===== config.mk =====
export PLATFORM = ihp-sg13g2
export DESIGN_NAME = apu_reg_decoder
export DESIGN_NICKNAME = d
export VERILOG_FILES = /design/src/rtl/apu_reg_decoder.sv
export SDC_FILE = /design/constraint.sdc
export NUM_CORES = 1
export LEC_CHECK = 0
export BUFFER_PORTS_ARGS = -buffer_cell sg13g2_buf_2
export CORE_MARGIN = 20
export CORE_UTILIZATION = 51
export CTS_CLUSTER_DIAMETER = 30
export DETAILED_ROUTE_END_ITERATION = 10
export PLACE_DENSITY_LB_ADDON = 0.08
export SLEW_MARGIN = 25
export SYNTH_ARGS = -nofsm -noshare
export SYNTH_HDL_FRONTEND = slang
export SYNTH_SLANG_ARGS = --single-unit

===== constraint.sdc =====
create_clock -name clk -period 1.5 [get_ports clk]
set_input_delay 0.15 -clock clk [delete_from_list [all_inputs] [get_ports clk]]
set_output_delay 0.15 -clock clk [all_outputs]
set_load 0.01 [all_outputs]

===== src/rtl/apu_reg_decoder.sv =====
// Sound unit CPU-side register file: decodes 0xFF10-0xFF3F byte accesses,
// holds NR10-NR52 and wave RAM, and emits trigger / length-load strobes.
module apu_reg_decoder #(
  parameter logic [127:0] WAVE_INIT = '0
) (
  input  logic         clk,
  input  logic         rst_n,
  input  logic [7:0]   addr,
  input  logic         wr_en,
  input  logic [7:0]   wr_data,
  input  logic         rd_en,
  output logic [7:0]   rd_data,
  output logic         rd_valid,
  input  logic [3:0]   ch_active,
  output logic [39:0]  nr1x,
  output logic [31:0]  nr2x,
  output logic [39:0]  nr3x,
  output logic [31:0]  nr4x,
  output logic [15:0]  nr5x,
  output logic         apu_on,
  output logic [3:0]   trig,
  output logic [3:0]   len_load,
  output logic [127:0] wave_table
);

  // Slot i holds register at address 0x10+i; slots 5 (0x15) and 15 (0x1F) are holes.
  localparam int unsigned NREG = 22;

  logic [NREG-1:0][7:0] regs_q, regs_d;
  logic                 apu_on_q, apu_on_d;
  logic [127:0]         wave_q, wave_d;
  logic [3:0]           trig_q, trig_d;
  logic [3:0]           len_q, len_d;
  logic [7:0]           rd_data_q, rd_data_d;
  logic                 rd_valid_q, rd_valid_d;
  logic [7:0]           rd_val;

  function automatic logic is_mapped(input int unsigned i);
    return (i != 5) && (i != 15);
  endfunction

  // Trigger bit 7 of NRx4 is write-only and never stored.
  function automatic logic [7:0] store_mask(input int unsigned i);
    return (i == 4 || i == 9 || i == 14 || i == 19) ? 8'h7F : 8'hFF;
  endfunction

  // Bits that always read back as 1 (unused or write-only fields).
  function automatic logic [7:0] read_mask(input int unsigned i);
    case (i)
      0:       return 8'h80;
      1, 6:    return 8'h3F;
      3, 8:    return 8'hFF;
      4, 9:    return 8'hBF;
      10:      return 8'h7F;
      11, 13:  return 8'hFF;
      12:      return 8'h9F;
      14, 19:  return 8'hBF;
      16:      return 8'hFF;
      default: return 8'h00;
    endcase
  endfunction

  // Read mux over the pre-write state; anything unmapped returns FF.
  always_comb begin
    rd_val = 8'hFF;
    for (int unsigned i = 0; i < NREG; i++) begin
      if (addr == 8'(i + 16) && is_mapped(i)) rd_val = regs_q[5'(i)] | read_mask(i);
    end
    if (addr == 8'h26) rd_val = {apu_on_q, 3'b111, ch_active};
    // Byte 0x30+i packs sample 2i in the high nibble, sample 2i+1 in the low nibble.
    if (addr[7:4] == 4'h3)
      rd_val = {wave_q[{addr[3:0], 3'b000} +: 4], wave_q[{addr[3:0], 3'b100} +: 4]};
  end

  // Write decode, power-off clear, strobe generation and read capture.
  always_comb begin
    regs_d     = regs_q;
    apu_on_d   = apu_on_q;
    wave_d     = wave_q;
    trig_d     = '0;
    len_d      = '0;
    rd_valid_d = rd_en;
    rd_data_d  = rd_en ? rd_val : rd_data_q;
    if (wr_en) begin
      if (apu_on_q) begin
        for (int unsigned i = 0; i < NREG; i++) begin
          if (addr == 8'(i + 16) && is_mapped(i)) begin
            regs_d[5'(i)] = wr_data & store_mask(i);
            case (i)
              4:       trig_d[0] = wr_data[7];
              9:       trig_d[1] = wr_data[7];
              14:      trig_d[2] = wr_data[7];
              19:      trig_d[3] = wr_data[7];
              1:       len_d[0]  = 1'b1;
              6:       len_d[1]  = 1'b1;
              11:      len_d[2]  = 1'b1;
              16:      len_d[3]  = 1'b1;
              default: ;
            endcase
          end
        end
      end
      if (addr == 8'h26) begin
        apu_on_d = wr_data[7];
        if (apu_on_q && !wr_data[7]) regs_d = '0;
      end
      if (addr[7:4] == 4'h3)
        wave_d[{addr[3:0], 3'b000} +: 8] = {wr_data[3:0], wr_data[7:4]};
    end
  end

  // State and strobe registers with asynchronous clear.
  always_ff @(posedge clk or negedge rst_n) begin
    if (!rst_n) begin
      regs_q     <= '0;
      apu_on_q   <= 1'b0;
      wave_q     <= WAVE_INIT;
      trig_q     <= '0;
      len_q      <= '0;
      rd_data_q  <= '0;
      rd_valid_q <= 1'b0;
    end else begin
      regs_q     <= regs_d;
      apu_on_q   <= apu_on_d;
      wave_q     <= wave_d;
      trig_q     <= trig_d;
      len_q      <= len_d;
      rd_data_q  <= rd_data_d;
      rd_valid_q <= rd_valid_d;
    end
  end

  assign nr1x       = regs_q[4:0];
  assign nr2x       = regs_q[9:6];
  assign nr3x       = regs_q[14:10];
  assign nr4x       = regs_q[19:16];
  assign nr5x       = regs_q[21:20];
  assign apu_on     = apu_on_q;
  assign trig       = trig_q;
  assign len_load   = len_q;
  assign wave_table = wave_q;
  assign rd_data    = rd_data_q;
  assign rd_valid   = rd_valid_q;

endmodule


==> results of run 1 <==
==> layer usage <==
metal | global-route usage, % | up-vias | routed length [um]
Metal3 | 22.3 | 378 | 33900
Metal5 | 0 | - | 0
Metal1 | - | 5883 | -
Metal2 | 32.3 | 5819 | 35900
Metal4 | 0.326 | 0 | 2880
==> cell usage after synthesis <==
| cell | instances | share of area, % |
|---|---|---|
| dfrbpq_1 | 306 | 59 |
| inv_1 | 137 | 2.9 |
| a22oi_1 | 135 | 5.7 |
| mux2_1 | 118 | 8.4 |
| nand2_1 | 93 | 2.6 |
| o21ai_1 | 66 | 2.3 |
| buf_1 | 59 | 1.7 |
| nor2_1 | 59 | 1.7 |
| buf_2 | 47 | 1.7 |
| a21oi_1 | 41 | 1.5 |
| nand2b_1 | 36 | 1.3 |
| nor3_1 | 36 | 1.3 |
| mux4_1 | 30 | 4.5 |
| nor2b_1 | 18 | 0.64 |
| a21o_1 | 17 | 0.85 |
| a221oi_1 | 15 | 0.85 |
| nor2_2 | 15 | 0.64 |
| buf_4 | 12 | 0.68 |
| nand3_1 | 9 | 0.32 |
| and2_1 | 8 | 0.28 |
| nand4_1 | 6 | 0.26 |
| or2_1 | 6 | 0.21 |
| nand2_2 | 4 | 0.17 |
| and3_1 | 3 | 0.15 |
| nor3_2 | 3 | 0.19 |
| and4_1 | 1 | 0.057 |
| nand3b_1 | 1 | 0.050 |
| nor2b_2 | 1 | 0.050 |
| nor4_1 | 1 | 0.043 |
| or4_1 | 1 | 0.057 |
| xnor2_1 | 1 | 0.057 |
==> kinds of logic after synthesis <==
family / after synthesis
mux: 148
compound gates: 274
xor+xnor: 1
simple gates: 301
buf+inv: 255
flops: 306
==> registers in the layout, summed over array words and instances (netlist names) <==
signal,cells
nr3x,40
nr5x,16
nr4x,32
len_load,4
nr2x,32
wave_table,128
apu_on,1
nr1x,40
rd_data,8
trig,4
rd_valid,1
==> report_power, final <==
| part | switching, mW | total, mW | internal (mW) |
|---|---|---|---|
| clock network | 3.71 | 14.6 | 10.9 |
| registers | 0.0918 | 11.3 | 11.3 |
| logic | 0.580 | 1.00 | 0.421 |
==> worst register-to-register path: stages (launching register included) <==
cell and delay, ps:
dfrbpq_1 280, nand4_1 230, buf_4 160, buf_1 110, buf_1 110, nor2_2 160, a22oi_1 130, inv_1 50
==> through the flow <==
| step | TNS, ps | hold slack, ps | utilization [%] |
|---|---|---|---|
| after detailed placement | -1570 | 265 | 60.5 |
| final | 0 | 48.1 | 71.4 |
| after global routing | 0 | 16.3 | 71.4 |
| after global placement | -141 | 264 | 60.5 |
| after CTS | 0 | 8.66 | 71.4 |
| after floorplan | 0 | 182 | - |
==> how the worst min path moves through the flow <==
stage | slack, ps | cells past startpoint | start | to
4_1_cts | 9 | 3 | wr_data[1] | nr4x[17]$_DFFE_PN0P_
3_3_place_gp | 260 | 2 | nr4x[31]$_DFFE_PN0P_ | nr4x[31]$_DFFE_PN0P_
3_5_place_dp | 270 | 1 | nr1x[39]$_DFFE_PN0P_ | nr1x[39]$_DFFE_PN0P_
6_report | 50 | 3 | wr_data[5] | nr1x[5]$_DFFE_PN0P_
2_1_floorplan | 180 | 0 | rd_en | rd_valid$_DFF_PN0_
5_1_grt | 20 | 3 | wr_data[1] | nr4x[17]$_DFFE_PN0P_
==> area by class of cell <==
class	instances	area share [%]
multi-input combinational	724	25.0
sequential	306	42.9
clock inverter	36	0.742
inverter	137	2.13
clock buffer	122	14.5
timing repair buffer	565	14.8
==> flow_summary.yaml, run 1 <==
yosys:
  synth_cell_types: 31
  synth_seq_area_share_pct: 58.8
  synth_xor_area_share_pct: 0.0570
  synth-simple-area-share_pct: 10.0
  synth_comb_area_leader: "multiplexers"
  yosysWarnings: 1
  synthesis.nets: 1309
  synth.area.mux_share_pct: 12.9
  synthesis.area_sq_um: 25500
  avgSynthCellArea_sq_um: 19.8
  ys_ff_latch: 306
  syn-instance-count: 1285
  synth_compound_area_share_pct: 11.3
global_routing:
  grt_max_degree: 17
  overflow: 0
  grt_usage_pct: 13.5
  grt_pass1_wl_um: 104000
  antenna_found_initial: 0
  grt_pass1_vias: 12400
critical_path:
  r2r-end: "nr3x[34]$_DFFE_PN0P_"
  arrival_ps: 1620
  path_class: "register to register"
  cp_common_cell: "buf_1"
  critical_path.max_fanout: 8
  setup.worst_path.end_class: "register"
  r2r-start: "apu_on$_DFFE_PN0P_"
  path_delay_family: "buffers and inverters"
  reg2reg_slack_ps: 160
  cp_cell_sequence: "nand4_1 -> buf_4 -> buf_1 -> buf_1 -> nor2_2 -> a22oi_1 -> inv_1"
  critPathBufInv: 4
  critPathSlowestCell: "dfrbpq_1"
  r2r_cells: 7
  startpoint: "apu_on$_DFFE_PN0P_"
  crit_end: "nr3x[34]$_DFFE_PN0P_"
  cpPeakStageDelay_ps: 280
  cp.depth: 7
  cp-start-kind: "register"
  crit_required_ps: 1770
pwr:
  power_density_nw_per_um2: 770
  power.leakage_nw: 1180
  ir_worst_vdd_uv: 35400
  finalPower_mw: 26.9
placed_design:
  gp_congestion: 0.575
  place_ws_ps: -161
  postPlaceCellArea_sq_um: 29600
  hpwlAfterDp_um: 56400
  place_inst: 1731
  placement.io_buffers: 329
route:
  via_per_inst: 6.39
  drt-pass1-iter-count: 4
  drt_iter0_markers: 864
  post_drt_wl_per_cell_um: 38.4
  totalWireLength_um: 72700
  routed-via-count: 12100
  drc: 0
  ant_nets: 0
sta:
  max_slew.worst_pin.slew_ps: 477
  finalMaxSlewViolations: 0
  clock_skew_ps: 5.52
  setup_viol_count_final: 0
  finalHoldViolations: 0
  drv_fanout: 1
  rsz0062_at_grt: "false"
  period_needed_ps: 1340
  fin_ws_ps: 157
  timing.fmax_mhz: 745
  slew_headroom_pct: 81.0
  fin_crit_sh_pct: 89.5
clock_tree:
  cts_setup_buffers: 0
  cts.repair.resized: 0
  numCtsBuffers: 96
  cts_hold_buf: 1
  clockBufferDepth: 3
  cts.sinks: 306
  cts_root_buffer: "buf_8"
  clk_latency_ps: 390
  htree_levels: 4
  clk_pin_slew_ps: 20
  cts_tree: "done"
job:
  max_cap_violations: 0
floorplan:
  initial_core_util_pct: 52.1
  tap_cells: 0
  coreArea_sq_um: 48900
  die_width_um: 264
  dieHeight_um: 264
  die-area_sq_um: 69500
  pin_count: 330
  rows: 58
layout:
  mostFrequentLayoutCells: "377 x buf_2, 306 x dfrbpq_1, 153 x buf_1"
  multiInputGateArea_sq_um: 8730
  seq_area_sq_um: 15000
  final_common_cell: "buf_2"
  antennaDiodeCount: 0
  drive_above_1_share_pct: 30.5
  nets: 1854
  fill_cells: 2156
  fin_area_sq_um: 35000
  stdcell_count: 1890
  area_growth_pct: 37.1
run_status:
  status: "finished, violations left"
  violations: "max-fanout violations"
hold_path:
  hp-class: "input pin to register"
No activity file was read; power rests on OpenSTA's default activity.
==> run 2, diff against run 1 <==
CORE_MARGIN = 24   (was 20)
CORE_UTILIZATION = 35   (was 51)
==> run 2 against run 1 <==
The run still ends with max-fanout violations unresolved. Die area up 45%. Critical path depth down 1. Worst setup slack better by 31 ps. Wire length grew 16%. Total power increased by 3.5%. Sequential power hardly changed. Hold slack gained 4.3 ps. Maximum frequency is 2.4% higher. Sequential cell count unchanged. Sequential share of layout area down 0.89 points. Critical path type unchanged.
==> flow_summary.yaml, run 2 (synthesis results as in run 1) <==
run_status:
  status: "finished, violations left"
  violations: "max-fanout violations"
pwr:
  power_frac_clock_pct: 55.5
  p_switching_mw: 4.71
  p_int_mw: 23.2
  netSwitchingFraction_pct: 16.9
  power_frac_seq_pct: 40.7
  ir_worst_vdd_uv: 13200
  power.leakage_nw: 2520
  power_density_nw_per_um2: 781
  combPwrFrac_pct: 3.7
critical_path:
  critPathSlowestCell: "dfrbpq_1"
  setup.worst_path.end_class: "register"
  critical_path.max_fanout: 6
  cp_cell_sequence: "nand2_1 -> or2_1 -> buf_4 -> nor2_1 -> a22oi_1 -> inv_1"
  r2r_cells: 6
  path_class: "register to register"
  cpPeakStageDelay_ps: 270
  crit_required_ps: 1800
  arrival_ps: 1610
  cp-start-kind: "register"
clock_tree:
  clk_pin_slew_ps: 20
  cts.sinks: 306
  numCtsBuffers: 110
  cts_hold_buf: 3
  clk_latency_ps: 420
  cts_root_buffer: "buf_8"
  cts_setup_buffers: 0
  htree_levels: 4
  cts.repair.resized: 0
  clockBufferDepth: 3
  cts_tree: "done"
layout:
  final_common_cell: "buf_2"
  final_util_pct: 50.0
  fill_cells: 4036
  mostFrequentLayoutCells: "385 x buf_2, 306 x dfrbpq_1, 156 x inv_1"
  largest_reg_flops: 128
  area_growth_pct: 40.1
  drive_above_1_share_pct: 31.7
  antennaDiodeCount: 0
  nets: 1881
route:
  ant_nets: 0
  routed-via-count: 12100
  drt_iter0_markers: 659
  totalWireLength_um: 83900
  via_per_inst: 6.31
  post_drt_wl_per_cell_um: 43.7
  drt-pass1-iter-count: 5
  drc: 0
sta:
  slew_headroom_pct: 83.3
  period_needed_ps: 1310
  finalHoldViolations: 0
  clock_skew_ps: 9.92
  setup_viol_count_final: 0
  fin_ws_ps: 188
  finalMaxSlewViolations: 0
  holdWs_ps: 52.3
  drv_fanout: 1
  setup_tns_ps: 0
  fin_crit_sh_pct: 87.4
  max_slew.worst_pin.slew_ps: 418
  rsz0062_at_grt: "false"
  timing.fmax_mhz: 762
global_routing:
  grt_use_metal4_pct: 0
  overflow: 0
  grt_usage_pct: 10.6
  grt.metal3_usage_pct: 18.1
  grt_pass1_vias: 12900
  grtUsagemetal2_pct: 25.0
  grt_pass1_wl_um: 117000
  antenna_found_initial: 0
  grt.busiest_layer: "Metal2"
  grt_max_degree: 17
placed_design:
  gp_congestion: 0.550
  hpwlAfterDp_um: 65600
  placement.io_buffers: 329
  place_ws_ps: -47.5
floorplan:
  tap_cells: 0
  coreArea_sq_um: 71400
  die-area_sq_um: 101000
  dieHeight_um: 318
  die_width_um: 318
  rows: 70
  pin_count: 330
  initial_core_util_pct: 35.7
job:
  max_cap_violations: 0
hold_path:
  hp-class: "input pin to register"
  holdPathStages: 3
==> run 2: cell types whose count changed in the layout (fill, tap and decap cells not counted), moves of 8 or more <==
cell | before | now
buf_8 | 31 | 44
buf_16 | 102 | 112
buf_4 | 23 | 12
buf_2 | 377 | 385
inv_2 | 14 | 27
buf_1 | 153 | 145
==> run 2: cell type report <==
cell class                      count  area, sq um  share of cell area [%]
Clock inverter                     51          354                   0.991
Inverter                          137          746                    2.09
Timing Repair Buffer              578         5550                    15.5
Clock buffer                      123         5340                    15.0
Sequential cell                   306        15000                    42.0
Multi-Input combinational cell    724         8730                    24.4
==> run 2: power groups by stage <==
stage               Combinational, mW  Sequential, mW  Clock, mW
CTS                              1.06            11.4       15.5
global placement                 1.05            11.4          0
finish                           1.04            11.3       15.5
global route                     1.14            11.4       15.9
floorplan                       0.429            11.4          0
detailed placement               1.05            11.4          0
==> run 2: critical path, delay by kind of cell (launching register included) <==
| kind | cells | cell delay [ps] |
|---|---|---|
| simple gates | 3 | 620 |
| flops | 1 | 270 |
| buf+inv | 2 | 160 |
| compound gates | 1 | 140 |
==> run 2: final timing paths <==
| check | from | to | slack, ps |
|---|---|---|---|
| setup reg to reg | apu_on$_DFFE_PN0P_ | nr5x[11]$_DFFE_PN0P_ | 190 |
| min in group asynchronous | rst_n | wave_table[55]$_DFFE_PN0P_ | 80 |
| max in group asynchronous | rst_n | wave_table[122]$_DFFE_PN0P_ | 910 |
| hold reg to reg | nr1x[39]$_DFFE_PN0P_ | nr1x[39]$_DFFE_PN0P_ | 270 |
| setup / recovery | apu_on$_DFFE_PN0P_ | nr5x[11]$_DFFE_PN0P_ | 190 |
| hold / removal | wr_data[5] | nr1x[21]$_DFFE_PN0P_ | 50 |
==> run 2: per-stage QoR <==
step / cell area [sq um] / std cells / total power [mW]
floorplan: 25500 / 1285 / 11.9
global placement: 30000 / 1742 / 12.5
detailed placement: 30000 / 1742 / 12.5
CTS: 35700 / 1919 / 27.9
global route: 35700 / 1919 / 28.4
finish: 35700 / 1919 / 27.9
==> run 2: per-layer routing <==
| layer | routed length, um | vias up | share of wire, % |
|---|---|---|---|
| Metal1 | - | 5946 | - |
| Metal2 | 42900 | 5954 | 51 |
| Metal5 | 46 | - | 0.055 |
| Metal3 | 39600 | 195 | 47 |
| Metal4 | 1420 | 5 | 1.7 |
